This design was run with modified .lib files in place of the original ASAP7 PDK's. Gate delays, capacitances and power were changed (see the excerpt below), so these are not the results of the original ASAP7. The PDK's .lef, .gds and wire RC files are unchanged.

===== config.mk =====
export PLATFORM = asap7
export DESIGN_NAME = bcd_subtractor_4digit_seq_flat
export DESIGN_NICKNAME = d
export VERILOG_FILES = /design/src/rtl/bcd_pkg.sv /design/src/rtl/bcd_subtractor_4digit_seq_if.sv /design/src/rtl/bcd_adder_1digit.sv /design/src/rtl/bcd_subtractor_4digit_seq.sv /design/src/flat_wrapper.sv
export SDC_FILE = /design/constraint.sdc
export NUM_CORES = 1
export LEC_CHECK = 0
export BUFFER_PORTS_ARGS = -buffer_cell BUFx2_ASAP7_75t_R
export CORE_MARGIN = 1
export CORE_UTILIZATION = 53
export CORNER = TC
export CTS_CLUSTER_DIAMETER = 15
export DETAILED_ROUTE_END_ITERATION = 7
export GPL_TIMING_DRIVEN = 0
export PLACE_DENSITY = 0.75
export SYNTH_ARGS = -nofsm -noshare
export SYNTH_HDL_FRONTEND = slang
export SYNTH_SLANG_ARGS = --single-unit
export TC_NLDM_LIB_FILES = /design/modified/asap7sc7p5t_AO_RVT_TT_nldm_211120.lib /design/modified/asap7sc7p5t_INVBUF_RVT_TT_nldm_220122.lib /design/modified/asap7sc7p5t_OA_RVT_TT_nldm_211120.lib /design/modified/asap7sc7p5t_SIMPLE_RVT_TT_nldm_211120.lib /design/modified/asap7sc7p5t_SEQ_RVT_TT_nldm_220123.lib

===== constraint.sdc =====
# times in ps, capacitances in fF
create_clock -name clk -period 510 [get_ports clk]
set_input_delay 102 -clock clk [delete_from_list [all_inputs] [get_ports clk]]
set_output_delay 102 -clock clk [all_outputs]
set_load 5 [all_outputs]

===== src/rtl/bcd_pkg.sv =====
`default_nettype none
// ============================================================================
//  Module      : bcd_pkg
//  Description : Shared types, constants and digit helpers for the BCD
//                subtractor.
//  Revision    : 1.0 - initial release
// ============================================================================
package bcd_pkg;

    localparam int NDIGITS_DEFAULT = 4;

    localparam logic [3:0] BCD_NINE = 4'd9;

    typedef enum logic [1:0] {
        IDLE = 2'd0,
        SUB  = 2'd1,
        NEG  = 2'd2,
        DONE = 2'd3
    } state_t;

    function automatic logic [3:0] nines_comp(input logic [3:0] d);
        return BCD_NINE - d;
    endfunction

    function automatic logic is_bcd(input logic [3:0] d);
        return (d <= BCD_NINE);
    endfunction

endpackage
`default_nettype wire


===== src/rtl/bcd_subtractor_4digit_seq_if.sv =====
`default_nettype none
// ============================================================================
//  Module      : bcd_subtractor_4digit_seq_if
//  Description : Start/busy/done handshake and operand/result bundle.
//  Revision    : 1.0 - initial release
// ============================================================================
interface bcd_subtractor_4digit_seq_if #(
    parameter int NDIGITS = 4
);
    logic                   start;
    logic [4*NDIGITS-1:0]   a;
    logic [4*NDIGITS-1:0]   b;
    logic                   busy;
    logic                   done;
    logic [4*NDIGITS-1:0]   diff;
    logic                   neg;
    logic                   invalid;

    modport master (
        output start, a, b,
        input  busy, done, diff, neg, invalid
    );

    modport slave (
        input  start, a, b,
        output busy, done, diff, neg, invalid
    );
endinterface
`default_nettype wire


===== src/rtl/bcd_adder_1digit.sv =====
`default_nettype none
// ============================================================================
//  Module      : bcd_adder_1digit
//  Description : Single-digit BCD adder, sum = a + b + cin with decimal carry.
//  Revision    : 1.0 - initial release
// ============================================================================
module bcd_adder_1digit (
    input  wire logic [3:0] a,
    input  wire logic [3:0] b,
    input  wire logic       cin,
    output logic      [3:0] sum,
    output logic            cout
);
    logic [4:0] w_bin;

    assign w_bin = {1'b0, a} + {1'b0, b} + {4'b0000, cin};
    assign cout  = (w_bin > 5'd9);
    // Adding 6 modulo 16 is the same as subtracting 10 for sums 10..19.
    assign sum   = cout ? (w_bin[3:0] + 4'd6) : w_bin[3:0];
endmodule
`default_nettype wire


===== src/rtl/bcd_subtractor_4digit_seq.sv =====
`default_nettype none
// ============================================================================
//  Module      : bcd_subtractor_4digit_seq
//  Description : Digit-serial packed-BCD |a-b| with sign, LSD first, using one
//                shared BCD digit adder (ten's complement, optional re-complement).
//  Revision    : 1.0 - initial release
// ============================================================================
module bcd_subtractor_4digit_seq
    import bcd_pkg::*;
#(
    parameter int NDIGITS = NDIGITS_DEFAULT
) (
    input  wire logic                    clk,
    input  wire logic                    rst,
    bcd_subtractor_4digit_seq_if.slave   bus
);
    localparam int              KW     = (NDIGITS > 1) ? $clog2(NDIGITS) : 1;
    localparam int              W      = 4 * NDIGITS;
    localparam logic [KW-1:0]   c_LAST = KW'(NDIGITS - 1);

    state_t          r_state;
    state_t          w_next;

    logic [W-1:0]    r_a;
    logic [W-1:0]    r_b;
    logic [W-1:0]    r_res;
    logic [W-1:0]    w_res_upd;
    logic [W-1:0]    r_diff;
    logic [KW-1:0]   r_k;
    logic            r_c;
    logic            r_neg;
    logic            r_inv;

    logic [3:0]      w_a_dig;
    logic [3:0]      w_b_dig;
    logic [3:0]      w_r_dig;
    logic [3:0]      w_op_x;
    logic [3:0]      w_op_y;
    logic [3:0]      w_sum;
    logic            w_cout;
    logic            w_last;
    logic            w_in_invalid;

    assign w_last = (r_k == c_LAST);

    // Digit k of each stored word, and the working result with digit k replaced.
    always_comb begin
        w_a_dig   = 4'd0;
        w_b_dig   = 4'd0;
        w_r_dig   = 4'd0;
        w_res_upd = r_res;
        for (int i = 0; i < NDIGITS; i++) begin
            if (r_k == KW'(i)) begin
                w_a_dig              = r_a[4*i +: 4];
                w_b_dig              = r_b[4*i +: 4];
                w_r_dig              = r_res[4*i +: 4];
                w_res_upd[4*i +: 4]  = w_sum;
            end
        end
    end

    always_comb begin
        w_in_invalid = 1'b0;
        for (int i = 0; i < NDIGITS; i++) begin
            if (!is_bcd(bus.a[4*i +: 4]) || !is_bcd(bus.b[4*i +: 4])) begin
                w_in_invalid = 1'b1;
            end
        end
    end

    always_comb begin
        w_op_x = w_a_dig;
        w_op_y = nines_comp(w_b_dig);
        if (r_state == NEG) begin
            w_op_x = nines_comp(w_r_dig);
            w_op_y = 4'd0;
        end
    end

    bcd_adder_1digit u_adder (
        .a    (w_op_x),
        .b    (w_op_y),
        .cin  (r_c),
        .sum  (w_sum),
        .cout (w_cout)
    );

    always_ff @(posedge clk) begin
        if (rst) begin
            r_state <= IDLE;
        end else begin
            r_state <= w_next;
        end
    end

    always_comb begin
        w_next = r_state;
        case (r_state)
            IDLE: begin
                if (bus.start) begin
                    w_next = w_in_invalid ? DONE : SUB;
                end
            end
            SUB: begin
                if (w_last) begin
                    w_next = w_cout ? DONE : NEG;
                end
            end
            NEG: begin
                if (w_last) begin
                    w_next = DONE;
                end
            end
            DONE:    w_next = IDLE;
            default: w_next = IDLE;
        endcase
    end

    always_ff @(posedge clk) begin
        if (rst) begin
            r_a    <= '0;
            r_b    <= '0;
            r_res  <= '0;
            r_k    <= '0;
            r_c    <= 1'b0;
            r_diff <= '0;
            r_neg  <= 1'b0;
            r_inv  <= 1'b0;
        end else begin
            case (r_state)
                IDLE: begin
                    if (bus.start) begin
                        r_a   <= bus.a;
                        r_b   <= bus.b;
                        r_res <= '0;
                        r_k   <= '0;
                        r_c   <= 1'b1;
                        if (w_in_invalid) begin
                            r_diff <= '0;
                            r_neg  <= 1'b0;
                            r_inv  <= 1'b1;
                        end
                    end
                end
                SUB: begin
                    r_res <= w_res_upd;
                    if (w_last) begin
                        if (w_cout) begin
                            r_diff <= w_res_upd;
                            r_neg  <= 1'b0;
                            r_inv  <= 1'b0;
                        end else begin
                            // No carry out means a < b: re-complement in place.
                            r_k <= '0;
                            r_c <= 1'b1;
                        end
                    end else begin
                        r_k <= r_k + KW'(1);
                        r_c <= w_cout;
                    end
                end
                NEG: begin
                    r_res <= w_res_upd;
                    if (w_last) begin
                        r_diff <= w_res_upd;
                        r_neg  <= 1'b1;
                        r_inv  <= 1'b0;
                    end else begin
                        r_k <= r_k + KW'(1);
                        r_c <= w_cout;
                    end
                end
                default: ;
            endcase
        end
    end

    assign bus.busy    = (r_state != IDLE);
    assign bus.done    = (r_state == DONE);
    assign bus.diff    = r_diff;
    assign bus.neg     = r_neg;
    assign bus.invalid = r_inv;

endmodule
`default_nettype wire


===== src/flat_wrapper.sv =====
// flat-port wrapper written by rule: the top's interface ports become plain ports
module bcd_subtractor_4digit_seq_flat import bcd_pkg::*;
#(
    parameter int NDIGITS = NDIGITS_DEFAULT
)
  (clk, rst, bus_start, bus_a, bus_b, bus_busy, bus_done, bus_diff, bus_neg, bus_invalid);
  bcd_subtractor_4digit_seq_if #(.NDIGITS(NDIGITS)) bus_i ();
  input  wire logic clk;
  input  wire logic rst;
  input wire logic [$bits(bus_i.start)-1:0] bus_start;
  input wire logic [$bits(bus_i.a)-1:0] bus_a;
  input wire logic [$bits(bus_i.b)-1:0] bus_b;
  output wire logic [$bits(bus_i.busy)-1:0] bus_busy;
  output wire logic [$bits(bus_i.done)-1:0] bus_done;
  output wire logic [$bits(bus_i.diff)-1:0] bus_diff;
  output wire logic [$bits(bus_i.neg)-1:0] bus_neg;
  output wire logic [$bits(bus_i.invalid)-1:0] bus_invalid;
  assign bus_i.start = bus_start;
  assign bus_i.a = bus_a;
  assign bus_i.b = bus_b;
  assign bus_busy = bus_i.busy;
  assign bus_done = bus_i.done;
  assign bus_diff = bus_i.diff;
  assign bus_neg = bus_i.neg;
  assign bus_invalid = bus_i.invalid;
  bcd_subtractor_4digit_seq #(.NDIGITS(NDIGITS)) u_core (.clk(clk), .rst(rst), .bus(bus_i));
endmodule

===== asap7_excerpts/config.mk =====
# Some lines of asap7/config.mk
# The design's config.mk overrides what is set with ?=.
export DONT_USE_CELLS          = *x1p*_ASAP7* *xp*_ASAP7*
export DONT_USE_CELLS          += SDF* ICG*
export IO_PLACER_H             ?= M4
export IO_PLACER_V             ?= M5
export MIN_ROUTING_LAYER       ?= M2
export MIN_CLK_ROUTING_LAYER   ?= M4
export MAX_ROUTING_LAYER       ?= M7

===== asap7_excerpts/tech.lef =====
# Some lines of asap7/lef/asap7_tech_1x_201209.lef
LAYER M2
  TYPE ROUTING ;
  DIRECTION HORIZONTAL ;
  WIDTH 0.018 ;
  PITCH 0.045 0.036 ;
END M2
LAYER M3
  TYPE ROUTING ;
  DIRECTION VERTICAL ;
  PITCH 0.036 ;
  WIDTH 0.018 ;
END M3
LAYER M4
  TYPE ROUTING ;
  DIRECTION HORIZONTAL ;
  PITCH 0.048 ;
  WIDTH 0.024 ;
END M4
LAYER M5
  TYPE ROUTING ;
  DIRECTION VERTICAL ;
  PITCH 0.048 ;
  WIDTH 0.024 ;
END M5
LAYER M6
  TYPE ROUTING ;
  DIRECTION HORIZONTAL ;
  PITCH 0.064 ;
  WIDTH 0.032 ;
END M6
LAYER M7
  TYPE ROUTING ;
  DIRECTION VERTICAL ;
  PITCH 0.064 ;
  WIDTH 0.032 ;
  TYPE ROUTING ;
  DIRECTION VERTICAL ;
END M7
# Some lines of asap7/lef/asap7sc7p5t_28_R_1x_220121a.lef
SITE asap7sc7p5t
  CLASS CORE ;
  SIZE 0.054 BY 0.270 ;
END asap7sc7p5t

===== asap7_excerpts/setRC.tcl =====
# Some lines of asap7/setRC.tcl
# kohm/um and fF/um, for estimates until the routed wires are extracted.
set_layer_rc -layer M2 -resistance 4.62311E-02 -capacitance 1.84542E-01
set_layer_rc -layer M3 -resistance 3.63251E-02 -capacitance 1.53955E-01
set_layer_rc -layer M4 -resistance 2.03083E-02 -capacitance 1.89434E-01
set_layer_rc -layer M5 -resistance 1.93005E-02 -capacitance 1.71593E-01
set_layer_rc -layer M6 -resistance 1.18619E-02 -capacitance 1.76146E-01
set_layer_rc -layer M7 -resistance 1.25311E-02 -capacitance 1.47030E-01
set_wire_rc -signal -resistance 3.23151E-02 -capacitance 1.73323E-01
set_wire_rc -clock -resistance 5.13971E-02 -capacitance 1.44549E-01

===== asap7_excerpts/modified/cells.lib =====
/* Modified .lib (not the original ASAP7 values) */
/* Excerpt of the modified library that the flow read. It holds, for a selection of cell families,
   the type with the most total area after synthesis of run 1. Some cells of the worst setup path
   after layout of run 1 are included. Some of that path's arcs have their delay table, with only
   the index points near the path's slews and loads. Where several tables fit an arc's edges, the
   slowest sets its delay; tables that set no delay on this path are left out. Further tables are
   examples, with their first few index points only. All files have the units and conditions of the
   first. Other cells, attributes and tables are omitted. */
/* /design/modified/asap7sc7p5t_AO_RVT_TT_nldm_211120.lib (modified) */
library (asap7sc7p5t_AO_RVT_TT_nldm_211120) {
  delay_model : table_lookup;
  capacitive_load_unit (1,ff);
  leakage_power_unit : "1pW";
  time_unit : "1ps";
  voltage_unit : "1V";
  nom_voltage : 0.7;
  lu_table_template (delay_template_7x7_x1) {
    variable_1 : input_net_transition;
    variable_2 : total_output_net_capacitance;
  }
  cell (AO21x1_ASAP7_75t_R) {
    area : 0.08748;
    leakage_power () {
      value : 111.626;
    }
    pin (Y) {
      direction : output;
      function : "(A1 * A2) + (B)";
      max_capacitance : 46.08;
      timing () {
        related_pin : "A2";
        timing_sense : positive_unate;
        timing_type : combinational;
        cell_fall (delay_template_7x7_x1) {
          index_1 ("5, 10, 20");
          index_2 ("1.44, 2.88");
          values ( \
            "17.3135, 21.4452", \
            "18.4394, 22.4889", \
            "20.8168, 24.9386" \
          );
        }
      }
    }
    pin (A1) {
      direction : input;
      capacitance : 0.728393;
      rise_capacitance : 0.728393;
      fall_capacitance : 0.717197;
    }
    pin (A2) {
      direction : input;
      capacitance : 0.746726;
      rise_capacitance : 0.746726;
      fall_capacitance : 0.746189;
    }
    pin (B) {
      direction : input;
      capacitance : 0.747665;
      rise_capacitance : 0.739508;
      fall_capacitance : 0.747665;
    }
  }
}
/* /design/modified/asap7sc7p5t_INVBUF_RVT_TT_nldm_220122.lib (modified) */
library (asap7sc7p5t_INVBUF_RVT_TT_nldm_211120) {
  lu_table_template (delay_template_7x7_x1) {
    variable_1 : input_net_transition;
    variable_2 : total_output_net_capacitance;
  }
  cell (BUFx2_ASAP7_75t_R) {
    area : 0.0729;
    leakage_power () {
      value : 154.161;
    }
    pin (Y) {
      direction : output;
      function : "A";
      max_capacitance : 92.16;
    }
    pin (A) {
      direction : input;
      capacitance : 0.603735;
      rise_capacitance : 0.603735;
      fall_capacitance : 0.60368;
    }
  }
  cell (BUFx6f_ASAP7_75t_R) {
    area : 0.1458;
    pin (Y) {
      direction : output;
      function : "A";
      max_capacitance : 184.32;
      timing () {
        related_pin : "A";
        timing_sense : positive_unate;
        timing_type : combinational;
        cell_rise (delay_template_7x7_x1) {
          index_1 ("20, 40");
          index_2 ("5.76, 11.52");
          values ( \
            "21.4682, 25.5819", \
            "26.375, 30.5339" \
          );
        }
      }
    }
    pin (A) {
      direction : input;
      capacitance : 1.35924;
      rise_capacitance : 1.35791;
      fall_capacitance : 1.35924;
    }
  }
  cell (INVx1_ASAP7_75t_R) {
    area : 0.04374;
    leakage_power () {
      value : 45.0197;
    }
    pin (Y) {
      direction : output;
      function : "!A";
      max_capacitance : 46.08;
      timing () {
        related_pin : "A";
        timing_sense : negative_unate;
        timing_type : combinational;
        cell_rise (delay_template_7x7_x1) {
          index_1 ("10, 20");
          index_2 ("0.72, 1.44, 2.88");
          values ( \
            "5.82857, 7.78265, 11.5996", \
            "7.76744, 10.23, 14.1803" \
          );
        }
      }
    }
    pin (A) {
      direction : input;
      capacitance : 0.725316;
      rise_capacitance : 0.725316;
      fall_capacitance : 0.724987;
    }
  }
}
/* /design/modified/asap7sc7p5t_OA_RVT_TT_nldm_211120.lib (modified) */
library (asap7sc7p5t_OA_RVT_TT_nldm_211120) {
  lu_table_template (delay_template_7x7_x1) {
    variable_1 : input_net_transition;
    variable_2 : total_output_net_capacitance;
  }
  power_lut_template (power_template_7x7_x1) {
    variable_1 : input_transition_time;
    variable_2 : total_output_net_capacitance;
  }
  cell (OA211x2_ASAP7_75t_R) {
    area : 0.11664;
    leakage_power () {
      value : 125.172;
    }
    pin (Y) {
      direction : output;
      function : "(A1 * B * C) + (A2 * B * C)";
      max_capacitance : 92.16;
      internal_power () {
        related_pin : "C";
        when : "(!A1 * A2 * B)";
        rise_power (power_template_7x7_x1) {
          index_1 ("5, 10, 20");
          index_2 ("1.44, 2.88");
          values ( \
            "0.169679, 0.175253", \
            "0.167902, 0.173601", \
            "0.166636, 0.171898" \
          );
        }
      }
    }
    pin (A1) {
      direction : input;
      capacitance : 0.63452;
      rise_capacitance : 0.62806;
      fall_capacitance : 0.63452;
    }
    pin (A2) {
      direction : input;
      capacitance : 0.67198;
      rise_capacitance : 0.671646;
      fall_capacitance : 0.67198;
    }
    pin (B) {
      direction : input;
      capacitance : 0.511956;
      rise_capacitance : 0.511956;
      fall_capacitance : 0.503814;
    }
    pin (C) {
      direction : input;
      capacitance : 0.52579;
      rise_capacitance : 0.52579;
      fall_capacitance : 0.514613;
    }
  }
  cell (OA222x2_ASAP7_75t_R) {
    area : 0.17496;
    pin (Y) {
      direction : output;
      function : "(A1 * B1 * C1) + (A1 * B1 * C2) + (A1 * B2 * C1) + (A1 * B2 * C2) + (A2 * B1 * C1) + (A2 * B1 * C2) + (A2 * B2 * C1) + (A2 * B2 * C2)";
      max_capacitance : 92.16;
      timing () {
        related_pin : "C1";
        timing_sense : positive_unate;
        timing_type : combinational;
        when : "(!A1 * A2 * !B1 * B2 * !C2)";
        cell_rise (delay_template_7x7_x1) {
          index_1 ("5, 10, 20");
          index_2 ("1.44, 2.88, 5.76");
          values ( \
            "25.1414, 28.413, 33.7732", \
            "25.9414, 29.2261, 34.588", \
            "27.3094, 30.5765, 35.9553" \
          );
        }
      }
    }
    pin (A1) {
      direction : input;
      capacitance : 0.765792;
      rise_capacitance : 0.765639;
      fall_capacitance : 0.765792;
    }
    pin (A2) {
      direction : input;
      capacitance : 0.709059;
      rise_capacitance : 0.700211;
      fall_capacitance : 0.709059;
    }
    pin (B1) {
      direction : input;
      capacitance : 0.707976;
      rise_capacitance : 0.707976;
      fall_capacitance : 0.699594;
    }
    pin (B2) {
      direction : input;
      capacitance : 0.648586;
      rise_capacitance : 0.647381;
      fall_capacitance : 0.648586;
    }
    pin (C1) {
      direction : input;
      capacitance : 0.713027;
      rise_capacitance : 0.713027;
      fall_capacitance : 0.703596;
    }
    pin (C2) {
      direction : input;
      capacitance : 0.669743;
      rise_capacitance : 0.669743;
      fall_capacitance : 0.669258;
    }
  }
}
/* /design/modified/asap7sc7p5t_SIMPLE_RVT_TT_nldm_211120.lib (modified) */
library (asap7sc7p5t_SIMPLE_RVT_TT_nldm_211120) {
  lu_table_template (delay_template_7x7_x1) {
    variable_1 : input_net_transition;
    variable_2 : total_output_net_capacitance;
  }
  power_lut_template (power_template_7x7_x1) {
    variable_1 : input_transition_time;
    variable_2 : total_output_net_capacitance;
  }
  cell (AND2x2_ASAP7_75t_R) {
    area : 0.08748;
    leakage_power () {
      value : 166.262;
    }
    pin (Y) {
      direction : output;
      function : "(A * B)";
      max_capacitance : 92.16;
      timing () {
        related_pin : "A";
        timing_sense : positive_unate;
        timing_type : combinational;
        cell_fall (delay_template_7x7_x1) {
          index_1 ("20, 40");
          index_2 ("2.88, 5.76");
          values ( \
            "19.972, 23.6659", \
            "24.6832, 28.4134" \
          );
        }
      }
    }
    pin (A) {
      direction : input;
      capacitance : 0.43016;
      rise_capacitance : 0.43016;
      fall_capacitance : 0.418392;
    }
    pin (B) {
      direction : input;
      capacitance : 0.468427;
      rise_capacitance : 0.468162;
      fall_capacitance : 0.468427;
    }
  }
  cell (FAx1_ASAP7_75t_R) {
    area : 0.20412;
    leakage_power () {
      value : 218.555;
    }
    pin (CON) {
      direction : output;
      function : "(!A * !B) + (!A * !CI) + (!B * !CI)";
      max_capacitance : 46.08;
      timing () {
        related_pin : "CI";
        timing_sense : negative_unate;
        timing_type : combinational;
        when : "(!A * B)";
        cell_rise (delay_template_7x7_x1) {
          index_1 ("10, 20");
          index_2 ("1.44, 2.88, 5.76");
          values ( \
            "18.1143, 26.1157, 42.1006", \
            "20.288, 28.2784, 44.2351" \
          );
        }
      }
    }
    pin (SN) {
      direction : output;
      function : "(A * B * !CI) + (A * !B * CI) + (!A * B * CI) + (!A * !B * !CI)";
      max_capacitance : 46.08;
    }
    pin (A) {
      direction : input;
      capacitance : 1.75388;
      rise_capacitance : 1.75036;
      fall_capacitance : 1.75388;
    }
    pin (B) {
      direction : input;
      capacitance : 1.91684;
      rise_capacitance : 1.91603;
      fall_capacitance : 1.91684;
    }
    pin (CI) {
      direction : input;
      capacitance : 1.43468;
      rise_capacitance : 1.43261;
      fall_capacitance : 1.43468;
    }
  }
  cell (NAND2x1_ASAP7_75t_R) {
    area : 0.08748;
    leakage_power () {
      value : 126.817;
    }
    pin (Y) {
      direction : output;
      function : "(!A) + (!B)";
      max_capacitance : 46.08;
      timing () {
        related_pin : "A";
        timing_sense : negative_unate;
        timing_type : combinational;
        cell_rise (delay_template_7x7_x1) {
          index_1 ("5, 10");
          index_2 ("0.72, 1.44");
          values ( \
            "10.0658, 12.9411", \
            "11.7297, 14.6994" \
          );
        }
      }
      internal_power () {
        related_pin : "B";
        rise_power (power_template_7x7_x1) {
          index_1 ("5, 10");
          index_2 ("0.72, 1.44, 2.88");
          values ( \
            "0.222979, 0.231849, 0.239033", \
            "0.214207, 0.221157, 0.229195" \
          );
        }
      }
    }
    pin (A) {
      direction : input;
      capacitance : 1.16842;
      rise_capacitance : 1.16842;
      fall_capacitance : 1.12569;
    }
    pin (B) {
      direction : input;
      capacitance : 1.16859;
      rise_capacitance : 1.16683;
      fall_capacitance : 1.16859;
    }
  }
  cell (NOR2x1_ASAP7_75t_R) {
    area : 0.08748;
    leakage_power () {
      value : 128.018;
    }
    pin (Y) {
      direction : output;
      function : "(!A * !B)";
      max_capacitance : 46.08;
      timing () {
        related_pin : "A";
        timing_sense : negative_unate;
        timing_type : combinational;
        cell_rise (delay_template_7x7_x1) {
          index_1 ("5, 10");
          index_2 ("0.72, 1.44");
          values ( \
            "8.54645, 11.13", \
            "9.93105, 12.535" \
          );
        }
      }
    }
    pin (A) {
      direction : input;
      capacitance : 1.08147;
      rise_capacitance : 1.04084;
      fall_capacitance : 1.08147;
    }
    pin (B) {
      direction : input;
      capacitance : 1.09855;
      rise_capacitance : 1.09855;
      fall_capacitance : 1.09589;
    }
  }
  cell (OR2x2_ASAP7_75t_R) {
    area : 0.08748;
    leakage_power () {
      value : 216.268;
    }
    pin (Y) {
      direction : output;
      function : "(A) + (B)";
      max_capacitance : 92.16;
      timing () {
        related_pin : "B";
        timing_sense : positive_unate;
        timing_type : combinational;
        cell_fall (delay_template_7x7_x1) {
          index_1 ("10, 20");
          index_2 ("1.44, 2.88");
          values ( \
            "16.6281, 18.9905", \
            "18.852, 21.2148" \
          );
        }
      }
    }
    pin (A) {
      direction : input;
      capacitance : 0.663799;
      rise_capacitance : 0.64905;
      fall_capacitance : 0.663799;
    }
    pin (B) {
      direction : input;
      capacitance : 0.682201;
      rise_capacitance : 0.682201;
      fall_capacitance : 0.680622;
    }
  }
  cell (XNOR2x2_ASAP7_75t_R) {
    area : 0.16038;
    leakage_power () {
      value : 229.441;
    }
    pin (Y) {
      direction : output;
      function : "(A * B) + (!A * !B)";
      max_capacitance : 92.16;
      timing () {
        related_pin : "A";
        timing_sense : positive_unate;
        timing_type : combinational;
        when : "B";
        cell_rise (delay_template_7x7_x1) {
          index_1 ("5, 10");
          index_2 ("1.44, 2.88");
          values ( \
            "20.1097, 23.5035", \
            "21.17, 24.5633" \
          );
        }
      }
    }
    pin (A) {
      direction : input;
      capacitance : 1.22555;
      rise_capacitance : 1.22018;
      fall_capacitance : 1.22555;
    }
    pin (B) {
      direction : input;
      capacitance : 1.18484;
      rise_capacitance : 1.18484;
      fall_capacitance : 1.05307;
    }
  }
}
/* /design/modified/asap7sc7p5t_SEQ_RVT_TT_nldm_220123.lib (modified) */
library (asap7sc7p5t_SEQ_RVT_TT_nldm_220123) {
  lu_table_template (delay_template_7x7) {
    variable_1 : input_net_transition;
    variable_2 : total_output_net_capacitance;
  }
  power_lut_template (passive_power_template_7x1) {
    variable_1 : input_transition_time;
  }
  cell (DFFHQNx1_ASAP7_75t_R) {
    area : 0.2916;
    leakage_power () {
      value : 167.708;
    }
    pin (QN) {
      direction : output;
      function : "IQN";
      max_capacitance : 46.08;
      timing () {
        related_pin : "CLK";
        timing_sense : non_unate;
        timing_type : rising_edge;
        cell_rise (delay_template_7x7) {
          index_1 ("5, 10, 20");
          index_2 ("1.44, 2.88, 5.76");
          values ( \
            "29.5023, 34.0261, 41.6114", \
            "30.4891, 35.0138, 42.5982", \
            "32.3472, 36.8714, 44.4563" \
          );
        }
      }
    }
    pin (CLK) {
      direction : input;
      capacitance : 0.41302;
      rise_capacitance : 0.412786;
      fall_capacitance : 0.41302;
      internal_power () {
        when : "(!D * !QN)";
        fall_power (passive_power_template_7x1) {
          index_1 ("5, 10, 20");
          values ( \
            "0.688604, 0.684486, 0.677407" \
          );
        }
      }
    }
    pin (D) {
      direction : input;
      capacitance : 0.486175;
      rise_capacitance : 0.486175;
      fall_capacitance : 0.483464;
    }
    ff (IQN,IQNN) {
      clocked_on : "CLK";
      next_state : "!D";
    }
  }
}

(results with the modified .lib)
# Yosys cells after proc, flatten, opt, wreduce, memory -nomap -nowiden

Cells that the tools add are included.

Latch bits: 0
Register bits after elaboration: 71
Input port bits: 35
Output and inout bits: 20
Memories: 0
Logic and storage cells: 117
ROM bits: 0
RAM bits: 0

Eq/ne operators: 13
Mux-type cells: 57
$mul: 0
Order comparisons: 9
Reduce and logical (&&, ||, !) cells: 23
Div/mod/pow operators: 0
Shifts and indexed selects: 0
Bitwise gates (word level): 0
$add $sub $neg: 6

Operators by type and width:

| cell                | number |
|---|---|
| $mux 16             | 6 |
| $mux 4              | 19 |
| $pmux 16 s3         | 1 |
| $le 4x4->1 const B  | 8 |
| $pmux 16 s2         | 1 |
| $mux 1              | 17 |
| $mux 2              | 8 |
| $pmux 1 s3          | 3 |
| $eq 2x2->1 const B  | 4 |
| $logic_not 1->1     | 8 |
| $pmux 2 s4          | 1 |
| $sub 4x4->4 const A | 2 |
| $ne 2x1->1 const B  | 3 |
| $ne 2x2->1 const B  | 3 |
| $pmux 2 s3          | 1 |
| $reduce_and 6->1    | 1 |
| $add 4x4->5         | 1 |
| $add 5x1->5         | 1 |
| $gt 5x4->1 const B  | 1 |
| $add 4x3->4 const B | 1 |
| $eq 2x1->1 const B  | 2 |
| $logic_not 2->1     | 2 |
| $logic_or 1x1->1    | 4 |
| $reduce_and 2->1    | 2 |
| other kinds (7)     | 8 |

# Longest topological paths before layout

Gate-level depths: netlist of run 1.

Word-level depth: 15
Gate-level depth with buffers: 20
Mapped depth without buffers: 16

# Cells and area by module

Synthesis of run 1 repeated with hierarchy kept, for this count alone.

Cell total of the unflattened synthesis: 472
Area total of the unflattened synthesis: 58.874 um^2

By module, submodules not included:

| module                    | cells an instance | times used | sequential area each (um^2) | area each (um^2) |
|---|---|---|---|---|
| bcd_subtractor_4digit_seq | 449               | 1          | 20.704                      | 56.220 |
| bcd_adder_1digit          | 23                | 1          | 0.000                       | 2.654 |

# Worst setup path after synthesis of run 1

No wires, ideal clock.

Path type: register to register
Start: register u_core.r_k[1]
End: register u_core.r_diff[1] (netlist: u_core.bus.diff[1])
Arrival time: 491.8 ps
Period minus slack after synthesis: 503.2 ps
Path slack: 6.8 ps
Data required time: 498.6 ps
Cell stages (with the launch flop): 20
Setup time: 11.4 ps
Path buffers: 3
Cell sequence: DFFHQNx1 BUFx2 BUFx2 AND2x2 AO21x1 OA222x2 AO21x1 FAx1 OA211x2 AO221x1 MAJx2 AO21x1 FAx1 AND2x2 INVx1 OAI21x1 AO221x1 BUFx3 AO21x1 AOI21x1

Word-level cells in the longest chain between the ends: 15
Elaborated cells between the ends (all ways): 34
Classes of those cells: add/sub: 5; order compare: 1; eq/ne: 6; mux: 20; reduce/logical: 2

RTL lines:

| what                                      | RTL line                                       | RTL |
|---|---|---|
| from (decl)                               | bcd_subtractor_4digit_seq.sv:29                | `logic [KW-1:0] r_k;` |
| from (signal assigned)                    | bcd_subtractor_4digit_seq.sv:158               | `r_k <= r_k + KW'(1);` |
| from (signal assigned)                    | bcd_subtractor_4digit_seq.sv:169               | `r_k <= r_k + KW'(1);` |
| $logic_not 2->1                           | bcd_subtractor_4digit_seq.sv:53                | `if (r_k == KW'(i)) begin` |
| $mux 4 (4 in a row)                       | bcd_subtractor_4digit_seq.sv:53                |  |
| $sub 4x4->4                               | bcd_pkg.sv:22                                  | `return BCD_NINE - d;` |
| $mux 4                                    | bcd_subtractor_4digit_seq.sv:74                | `if (r_state == NEG) begin` |
| $add 4x4->5                               | bcd_adder_1digit.sv:16                         | `assign w_bin = {1'b0, a} + {1'b0, b} + {4'b0000, cin};` |
| $add 5x1->5                               | bcd_adder_1digit.sv:16                         |  |
| $add 4x3->4 or $gt 5x4->1 (tied branches) | bcd_adder_1digit.sv:19, bcd_adder_1digit.sv:17 |  |
| $mux 4                                    | bcd_adder_1digit.sv:19                         | `assign sum = cout ? (w_bin[3:0] + 4'd6) : w_bin[3:0];` |
| $mux 4                                    | bcd_subtractor_4digit_seq.sv:53                |  |
| $mux 16                                   | bcd_subtractor_4digit_seq.sv:148               | `if (w_cout) begin` |
| $mux 16                                   | bcd_subtractor_4digit_seq.sv:147               | `if (w_last) begin` |
| $pmux 16 s3                               | bcd_subtractor_4digit_seq.sv:130               | `case (r_state)` |
| to (signal assigned)                      | bcd_subtractor_4digit_seq.sv:149               | `r_diff <= w_res_upd;` |
| to (signal assigned)                      | bcd_subtractor_4digit_seq.sv:165               | `r_diff <= w_res_upd;` |
| to (decl)                                 | bcd_subtractor_4digit_seq.sv:28                | `logic [W-1:0] r_diff;` |

Parallel ways exist; a longest one is shown, timed or not. The select of a mux whose other input is x is not followed.
A chain may end at the register's enable or synchronous reset.

# Worst setup path in the final report of run 1

Start: register u_core.r_k[1]
End: register u_core.r_diff[8] (netlist: u_core.bus.diff[8])

The elaborated chain is that of the path after synthesis.

# The excerpt's cells in the synthesized netlist of run 1

Instances and area:

| cell                          | number | total area (um^2) |
|---|---|---|
| DFFHQNx1                      | 71     | 20.704 |
| OA211x2                       | 53     | 6.182 |
| NAND2x1                       | 54     | 4.724 |
| AO21x1                        | 35     | 3.062 |
| AND2x2                        | 26     | 2.274 |
| BUFx2                         | 27     | 1.968 |
| OR2x2                         | 19     | 1.662 |
| INVx1                         | 35     | 1.531 |
| NOR2x1                        | 14     | 1.225 |
| BUFx6f                        | 4      | 0.583 |
| FAx1                          | 2      | 0.408 |
| OA222x2                       | 2      | 0.350 |
| XNOR2x2                       | 2      | 0.321 |
| types not in the excerpt (26) | 133    | 17.204 |
| all cells                     | 477    | 62.198 |

# Slew, load and delay along the final worst setup path of run 1

Loads are pin plus wire capacitance. Wire resistance can move a delay away from a plain table lookup.

Path type: register to register
Launch clock arrival: 60.3 ps

Arc by arc:

| cell     | pins      | edge in and out | wire delay to the input (ps) | slew at the input (ps) | load (fF) | arc delay (ps) | output arrival (ps) |
|---|---|---|---|---|---|---|---|
| DFFHQNx1 | CLK to QN | rise to rise    | 0.0                          | 18.8                   | 4.39      | 40.5           | 100.8 |
| BUFx6f   | A to Y    | rise to rise    | 0.2                          | 29.3                   | 11.10     | 27.2           | 128.1 |
| BUFx4f   | A to Y    | rise to rise    | 0.8                          | 21.2                   | 9.18      | 26.5           | 155.4 |
| AND2x2   | B to Y    | rise to rise    | 2.4                          | 26.4                   | 0.88      | 17.0           | 174.8 |
| AO21x1   | B to Y    | rise to rise    | 0.1                          | 6.7                    | 0.83      | 11.7           | 186.6 |
| OA222x2  | C1 to Y   | rise to rise    | 0.1                          | 9.8                    | 0.98      | 24.8           | 211.5 |
| AO21x1   | A2 to Y   | rise to rise    | 0.1                          | 10.0                   | 1.93      | 18.6           | 230.2 |
| FAx1     | A to CON  | rise to fall    | 0.1                          | 17.2                   | 3.42      | 23.4           | 253.8 |
| OA211x2  | B to Y    | fall to fall    | 0.6                          | 38.9                   | 2.03      | 36.1           | 290.5 |
| AO221x1  | C to Y    | fall to fall    | 0.1                          | 13.1                   | 1.92      | 29.1           | 319.7 |
| MAJx2    | B to Y    | fall to fall    | 0.2                          | 16.4                   | 1.03      | 21.6           | 341.5 |
| AO21x1   | A2 to Y   | fall to fall    | 0.1                          | 7.5                    | 1.57      | 18.2           | 359.7 |
| FAx1     | CI to CON | fall to rise    | 0.2                          | 12.5                   | 3.06      | 27.6           | 387.5 |
| FAx1     | CON to SN | rise to fall    | 0.0                          | 50.1                   | 1.37      | 17.1           | 404.6 |
| AND2x2   | A to Y    | fall to fall    | 0.1                          | 31.7                   | 3.43      | 23.3           | 428.0 |
| INVx1    | A to Y    | fall to rise    | 0.3                          | 12.1                   | 1.66      | 8.8            | 437.1 |
| OAI21x1  | A2 to Y   | rise to fall    | 0.2                          | 12.2                   | 2.32      | 10.5           | 447.8 |
| AO221x2  | C to Y    | fall to fall    | 0.1                          | 18.1                   | 4.40      | 36.7           | 484.7 |
| BUFx6f   | A to Y    | fall to fall    | 0.9                          | 20.8                   | 10.88     | 25.7           | 511.2 |
| OR2x2    | B to Y    | fall to fall    | 0.3                          | 18.0                   | 0.57      | 17.0           | 528.5 |
| OA211x2  | B to Y    | fall to fall    | 0.0                          | 5.7                    | 0.58      | 24.4           | 552.9 |

Arrival time: 553.0 ps
Data required time: 567.5 ps
Path slack: 14.6 ps

(results with the modified .lib)
==> results.json, run 1 <==
{
  "hpwlAfterDp_um": 1030,
  "p_int_w": 0.000735,
  "cts_sinks": 71,
  "setup_viol": 0,
  "grt_pass1_vias": 4352,
  "peakVddDrop_mv": 12.2,
  "avgSynthCellArea_sq_um": 0.130,
  "synth_area_leaders": "DFFHQNx1 (33%), OA211x2 (9.9%), NAND2x1 (7.6%), AO21x1 (4.9%), AOI21x1 (3.9%)",
  "drc": 0,
  "cts_tree": "done",
  "worstMarginPinSlew_ps": 84.2,
  "combPwrFrac": 0.676,
  "ys_seq_area_frac": 0.333,
  "core_sq_um": 114,
  "grt_max_degree": 20,
  "fmax_mhz": 2020,
  "seqPwrFrac": 0.242,
  "vias": 4680,
  "fp.dieW_um": 12.8,
  "ys_types": 39,
  "cp_max_fo": 10,
  "clkPwrFrac": 0.081,
  "ys_async_sr_fraction": 0,
  "nets": 580,
  "drtIter0Drc": 119,
  "worst_slack_ps": 14.6,
  "stdcell_count": 624,
  "cp-start-kind": "flip-flop",
  "fin_crit_ps": 495,
  "area_growth_pct": 12.9,
  "synth_warnings": 1,
  "dpl.cell_count": 609,
  "drt-vias-per-instance": 7.50,
  "syn_area_sq_um": 62.2,
  "synth-seq-cells": 71,
  "cts_root_buf": "BUFx4",
  "ff2ff_setup_slack_ps": 15,
  "holdBufCountCts": 0,
  "htreeDepth": 3,
  "yosysTopAreaCell": "DFFHQNx1",
  "hold_slack_ps": 36.8,
  "overflow": 0,
  "switching_power_w": 0.000584,
  "critPathCaptureType": "flip-flop",
  "synth_most_common_cell": "DFFHQNx1",
  "drive_gt1_frac": 0.465,
  "grt_first_pass_wirelength_um": 2130,
  "cp.required_ps": 568,
  "clk_pin_slew_ps": 19,
  "first_pass_iters": 2,
  "io_pins": 55,
  "fin_area_sq_um": 70.2,
  "synth_common_cells": "DFFHQNx1 (71), NAND2x1 (54), OA211x2 (53), AO21x1 (35), INVx1 (35)",
  "diodes": 0,
  "grt.total_usage": 0.102,
  "portBuffers": 54,
  "report.final.slew_viol_count": 0,
  "relSlewSlack": 0.737,
  "post-place-ws_ps": -44.7,
  "start_util": 0.547,
  "synth_ff_type": "DFFHQNx1",
  "clockBufferDepth": 2,
  "regArea_sq_um": 20.7,
  "fin_worst_skew_ps": 4.10,
  "place_congestion": 0.582,
  "outcome": "finished, final reports clean",
  "place_area_sq_um": 68.4,
  "p_leak_nw": 59.1,
  "drv_cap": 0,
  "netlist_instances": 477,
  "numCtsBuffers": 9,
  "hold_path.class": "reg2reg",
  "multi_input_area_sq_um": 36.6,
  "post-route-util": 0.617,
  "ant_nets": 0,
  "clk_latency_ps": 62,
  "arrival_ps": 553,
  "die_h_um": 12.8,
  "row_count": 39,
  "n_fill_cell": 631,
  "syn_nets": 514,
  "hold_viol": 0,
  "p_per_area_nw_per_um2": 18800,
  "period_share": 0.971,
  "path_class": "reg2reg",
  "yosys.area.top_type_share": 0.333,
  "wire_per_inst_um": 2.15,
  "p_sw_frac": 0.443,
  "routed_wl_um": 1340,
  "die-area_sq_um": 165
}
layout by cell type (no fill, tap or decap), drive strengths merged:
cell	count
AND3	12
AOI211	13
INV	41
AO32	4
AND2	26
OA211	53
NAND2	54
AND4	3
NAND3	1
MAJ	1
AOI22	1
OR3	7
FA	2
XNOR2	2
OR4	2
OAI22	1
AO21	35
OAI21	8
OR2	19
OA222	2
XOR2	1
AOI21	21
BUF	103
OA31	2
OA21	21
OA22	6
NOR2	16
DFFHQN	71
AO211	10
NOR3	1
AOI221	1
OR5	1
AO221	5
per-layer routing:
metal	part of all wire	wire (um)	track usage
M7	0	0	0
M6	0	0	0
M5	0.031	42	0.0311
M4	0.10	134	0.0274
M3	0.47	628	0.193
M2	0.40	535	0.247
cells by family after synthesis:
kind of cell,Yosys count,share of synthesized area
adders and majority gates,3,0.00867
DFF,71,0.333
xor gates and xnor gates,3,0.00774
buffers and inverters,75,0.0797
and+or+nand+nor,142,0.206
AOI/OAI and AO/OA,183,0.365
worst max-delay path, stage by stage, from the launching register on:
cell,delay [ps]
DFFHQNx1,41
BUFx6f,27
BUFx4f,26
AND2x2,17
AO21x1,12
OA222x2,25
AO21x1,19
FAx1,23
OA211x2,36
AO221x1,29
MAJx2,22
AO21x1,18
FAx1,45
AND2x2,23
INVx1,9
OAI21x1,11
AO221x2,37
BUFx6f,26
OR2x2,17
OA211x2,24
what timing repair did:
item	4_1_cts	5_1_grt
setup buffers	1	2
endpoints found under the hold margin	0	0
gates cloned	0	0
resized for setup	3	13
pin swaps	1	1
endpoints found under the setup margin	18	18
power groups by stage:
stage | Combinational [W] | Clock [W] | Sequential (W)
2_1_floorplan | 0.000750 | 0 | 0.000323
3_5_place_dp | 0.000851 | 0 | 0.000327
4_1_cts | 0.000868 | 0.000108 | 0.000319
6_report | 0.000892 | 0.000107 | 0.000319
5_1_grt | 0.000924 | 0.000114 | 0.000321
3_3_place_gp | 0.000843 | 0 | 0.000327
area by class of cell:
| type | instances | share of cell area |
|---|---|---|
| buffer | 34 | 0.0480 |
| clock buffer | 12 | 0.0168 |
| clock inverter | 2 | 0.00125 |
| inverter | 39 | 0.0255 |
| multi-input combinational | 331 | 0.521 |
| sequential | 71 | 0.295 |
| tap | 78 | 0.0324 |
| timing repair buffer | 57 | 0.0598 |
final timing paths:
kind,cells past startpoint,endpoint,start
worst max-delay path,19,u_core.bus.diff[8],u_core.r_k[1]
worst min-delay path,1,u_core.bus.diff[0],u_core.bus.diff[0]
worst max register to register,19,u_core.bus.diff[8],u_core.r_k[1]
worst min register to register,1,u_core.bus.diff[0],u_core.bus.diff[0]
metrics by stage:
stage | power (W) | TNS (ps)
4_1_cts | 0.00129 | 0
3_3_place_gp | 0.00117 | -605
3_5_place_dp | 0.00118 | -711
6_report | 0.00132 | 0
2_1_floorplan | 0.00107 | 0
5_1_grt | 0.00136 | -2.68
flip-flops by register name (all words and copies together), names as in the netlist:
signal              cells
u_core.r_res           16
u_core.r_c              1
u_core.r_k              2
u_core.r_b             16
u_core.bus.diff        16
u_core.r_state          2
u_core.bus.neg          1
u_core.bus.invalid      1
u_core.r_a             16
No activity file was read; power rests on OpenSTA's default activity.
==> inputs of run 2 (changes only) <==
Settings changed: CORE_UTILIZATION 53 to 55, PLACE_DENSITY 0.75 to 0.74.
Clock period 510 ps to 522 ps, I/O delays scaled along.
(results with the modified .lib)
==> run 2 against run 1 <==
  * Critical path type unchanged
  * Final cell count is the same
  * Wire length is 0.15% higher
  * Highest routed layer unchanged
  * Fmax down 2.4%
  * Via count fell by 0.19%
==> results.json, run 2 (synthesis results as in run 1) <==
{
  "overflow": 0,
  "clkPwrFrac": 0.064,
  "arrival_ps": 562,
  "fin_crit_ps": 508,
  "cp.required_ps": 577,
  "diodes": 0,
  "drt-vias-per-instance": 7.49,
  "period_share": 0.973,
  "nets": 579,
  "cts_root_buf": "BUFx2",
  "vias": 4671,
  "post-route-util": 0.624,
  "die-area_sq_um": 160,
  "hpwlAfterDp_um": 1040,
  "wire_per_inst_um": 2.15,
  "routed-wl-m4_um": 117,
  "hold_viol": 0,
  "clockBufferDepth": 2,
  "setup_viol": 0,
  "routed_wl_um": 1340,
  "relSlewSlack": 0.728,
  "clk_latency_ps": 64,
  "hold_path.class": "reg2reg",
  "combPwrFrac": 0.688,
  "path_class": "reg2reg",
  "place_congestion": 0.570,
  "cts_tree": "done",
  "peakVddDrop_mv": 17.8,
  "outcome": "finished, final reports clean",
  "drv_cap": 0,
  "numCtsBuffers": 9,
  "switching_power_w": 0.000572,
  "fmax_mhz": 1970,
  "grt_first_pass_wirelength_um": 2110,
  "portBuffers": 54,
  "cp-start-kind": "flip-flop",
  "place_area_sq_um": 68.4,
  "cts_sinks": 71,
  "core_sq_um": 111,
  "htreeDepth": 3,
  "fp.dieW_um": 12.6,
  "start_util": 0.558,
  "p_int_w": 0.000679,
  "drc": 0,
  "io_pins": 55,
  "row_count": 39,
  "critPathCaptureType": "flip-flop",
  "final_cell_mix": "BUFx2 (84), DFFHQNx1 (71), NAND2x1 (54)",
  "grt_max_degree": 12,
  "route.m3.wl_um": 637,
  "worstMarginPinSlew_ps": 87.0,
  "grt.total_usage": 0.103,
  "stdcell_count": 624,
  "grt_pass1_vias": 4321,
  "p_leak_nw": 57.6,
  "drtIter0Drc": 116,
  "p_per_area_nw_per_um2": 18000,
  "worst_slack_ps": 14.3,
  "p_sw_frac": 0.457,
  "report.final.slew_viol_count": 0,
  "p_total_w": 0.00125,
  "seqPwrFrac": 0.248,
  "dpl.cell_count": 609,
  "drive_gt1_frac": 0.458,
  "clk_pin_slew_ps": 30,
  "die_h_um": 12.6,
  "area_growth_pct": 11.8,
  "first_pass_iters": 4,
  "mostFrequentLayoutCell": "BUFx2",
  "rsz0062_at_grt": "no",
  "ant_nets": 0,
  "drt-m2-wl_um": 546,
  "fin_worst_skew_ps": 6.77,
  "post-place-ws_ps": -30.6,
  "fin_area_sq_um": 69.5,
  "cp_max_fo": 10
}
==> run 2: changes by cell type in the layout (fill, tap and decap cells not counted), sizes merged <==
cell,before,now
INV,41,45
BUF,103,99
==> run 2: area by class of cell <==
cell class,instances,area [sq um]
multi-input cells,331,36.5
inverters,39,1.79
flip-flops and latches,71,20.7
clock buffers,9,0.656
clock inverters,6,0.306
plain buffers,34,3.16
fillers,615,41.9
repair buffers,56,4.11
well taps,78,2.27
==> run 2: final timing paths <==
kind | start | endpoint | slack, ps | cells past startpoint
min reg2reg | u_core.bus.diff[0] | u_core.bus.diff[0] | 36 | 1
max reg2reg | u_core.r_k[1] | u_core.bus.diff[4] | 14 | 19
min | u_core.bus.diff[0] | u_core.bus.diff[0] | 36 | 1
max | u_core.r_k[1] | u_core.bus.diff[4] | 14 | 19
==> run 2: routing by layer <==
metal	vias to the layer above	global-route usage	part of all wire
M1	1815	-	-
M2	2534	0.254	0.41
M3	265	0.193	0.47
M4	57	0.0244	0.087
M5	0	0.0319	0.030
M6	0	0	0
M7	-	0	0
==> run 2: repair_timing <==
action	CTS	global route
setup buffers	1	1
gates resized for setup	1	6
hold buffers	0	0
pin swaps	1	1
setup endpoints to repair	18	18
==> run 2: per-stage QoR <==
step,hold slack [ps],setup TNS (ps)
2_1_floorplan,35.0,0
3_3_place_gp,36.2,-414
3_5_place_dp,36.1,-474
4_1_cts,36.1,0
5_1_grt,38.1,0
6_report,35.9,0
==> run 2: power by group through the flow <==
stage	combinational, W	sequential (W)	clock [W]
floorplan	0.000733	0.000316	0
global placement	0.000826	0.000320	0
detailed placement	0.000832	0.000320	0
CTS	0.000849	0.000310	0.0000802
global route	0.000893	0.000312	0.0000852
finish	0.000860	0.000310	0.0000804
==> run 2: worst max-delay path, stage by stage, from the launching register on <==
cell and delay, ps:
DFFHQNx1 40, BUFx3 32, BUFx3 34, AND2x2 18, AO21x1 12, OA222x2 25
AO21x1 19, FAx1 23, OA211x2 36, AO221x1 29, MAJx2 22, AO21x1 18
FAx1 45, AND2x2 23, INVx1 9, OAI21x1 11, AO221x1 36, BUFx6f 27
INVx3 15, OA211x2 22
==> inputs of run 3 (changes only) <==
Settings changed: CELL_PAD_IN_SITES_DETAIL_PLACEMENT from default to 2, CELL_PAD_IN_SITES_GLOBAL_PLACEMENT from default to 2, CORE_UTILIZATION 55 to 39, PLACE_DENSITY 0.74 to 0.79.
(results with the modified .lib)
==> run 3 against run 2 <==
  * Register-to-register slack is essentially flat
  * Core utilization shrank 17 points
  * Power up 3.1%
  * Wire length up 16%
  * Clock skew down 2.4 ps
  * Critical path depth unchanged
  * Clock-buffer cell count is 4 higher
  * Critical path type unchanged
  * Largest power group unchanged
==> results.json, run 3 (synthesis results as in run 1) <==
{
  "clk_pin_slew_ps": 22,
  "period_share": 0.972,
  "grt_pass1_vias": 4552,
  "report.final.slew_viol_count": 0,
  "p_per_area_nw_per_um2": 18300,
  "hpwlAfterDp_um": 1220,
  "hold_slack_ps": 36.1,
  "htreeDepth": 3,
  "topRoutingLayerUsed": "M5",
  "diodes": 0,
  "fin_crit_ps": 507,
  "wire_per_inst_um": 2.44,
  "clk_latency_ps": 63,
  "area_growth_pct": 13.2,
  "drive_gt1_frac": 0.463,
  "hold_viol": 0,
  "numCtsBuffers": 9,
  "vias": 4632,
  "cts_root_buf": "BUFx4",
  "place_area_sq_um": 68.8,
  "dpl.cell_count": 623,
  "p_leak_nw": 58.5,
  "peakVddDrop_mv": 3.71,
  "post-place-ws_ps": -42.8,
  "portBuffers": 54,
  "relSlewSlack": 0.722,
  "outcome": "finished, final reports clean",
  "fin_worst_skew_ps": 4.39,
  "die_h_um": 14.6,
  "fin_area_sq_um": 70.4,
  "grt_max_degree": 20,
  "drt-vias-per-instance": 7.26,
  "row_count": 46,
  "cp.required_ps": 576,
  "drt-m2-wl_um": 689,
  "grt.total_usage": 0.0904,
  "clockBufferDepth": 2,
  "die-area_sq_um": 214,
  "start_util": 0.398,
  "core_sq_um": 156,
  "mostFrequentLayoutCell": "BUFx2",
  "drtIter0Drc": 106,
  "drc": 0,
  "cp_max_fo": 10,
  "stdcell_count": 638,
  "nets": 578,
  "path_class": "reg2reg",
  "io_pins": 55,
  "routed_wl_um": 1550,
  "place_congestion": 0.555,
  "holdBufCountCts": 0,
  "worstMarginPinSlew_ps": 88.8,
  "post-route-util": 0.451,
  "drv_cap": 0,
  "final_cell_mix": "BUFx2 (78), DFFHQNx1 (71), NAND2x1 (54)",
  "route.m3.wl_um": 737,
  "arrival_ps": 562,
  "fp.dieW_um": 14.6,
  "ant_nets": 0,
  "setup_viol": 0,
  "routed-wl-m4_um": 82,
  "overflow": 0,
  "fmax_mhz": 1970,
  "grt_first_pass_wirelength_um": 2380,
  "cp-start-kind": "flip-flop",
  "cts_tree": "done",
  "critPathCaptureType": "flip-flop",
  "cts_sinks": 71,
  "hold_path.class": "reg2reg",
  "worst_slack_ps": 14.6,
  "first_pass_iters": 4
}
run 3: changes by cell type in the layout (fill, tap and decap cells not counted):
cell,change
BUFx2,-6
BUFx4f,+4
BUFx4,+9
INVx1,-3
BUFx3,-4
run 3: power by group:
part,internal (W),switching [W]
clock network,0.0000610,0.0000530
registers,0.000280,0.0000317
logic,0.000367,0.000497
total,0.000708,0.000582
run 3: routing by layer:
metal	global-route usage	vias up
M2	0.213	2629
M4	0.0205	41
M6	0	0
M7	0	-
M3	0.179	149
M1	-	1813
M5	0.0270	0
run 3: layout make-up:
| class | instances | area, sq um |
|---|---|---|
| buffer | 34 | 3.25 |
| clock buffer | 13 | 1.25 |
| clock inverter | 3 | 0.175 |
| fill | 1037 | 85.8 |
| inverter | 39 | 1.79 |
| multi-input combinational | 331 | 36.5 |
| sequential | 71 | 20.7 |
| tap | 92 | 2.68 |
| timing repair buffer | 55 | 4.02 |
run 3: timing repair:
action / in CTS / in global routing
endpoints found under the setup margin: 18 / 17
setup buffers: 1 / 0
pin swaps: 1 / 1
gates resized for setup: 1 / 9
run 3: worst paths after layout:
path / from / to / slack [ps] / cells past startpoint
max: u_core.r_k[0] / u_core.bus.diff[12] / 15 / 19
max reg2reg: u_core.r_k[0] / u_core.bus.diff[12] / 15 / 19
min: u_core.bus.diff[0] / u_core.bus.diff[0] / 36 / 1
min reg2reg: u_core.bus.diff[0] / u_core.bus.diff[0] / 36 / 1
run 3: metrics by stage:
step | power (W) | TNS, ps
3_5_place_dp | 0.00117 | -688
4_1_cts | 0.00129 | 0
5_1_grt | 0.00133 | -0.0146
2_1_floorplan | 0.00105 | 0
6_report | 0.00129 | 0
3_3_place_gp | 0.00116 | -553
run 3: worst max-delay path: stages, from the launching register on:
cell and delay (ps):
DFFHQNx1 32, BUFx6f 21, INVx3 7, BUFx12f 19, NAND2x1 39, OA222x2 37, AO21x1 19, FAx1 23
OA211x2 36, AO221x1 29, MAJx2 21, AO21x1 18, FAx1 44, AND2x2 23, INVx1 9, OAI21x1 10
AO221x1 38, BUFx6f 29, INVx3 15, OA211x2 22
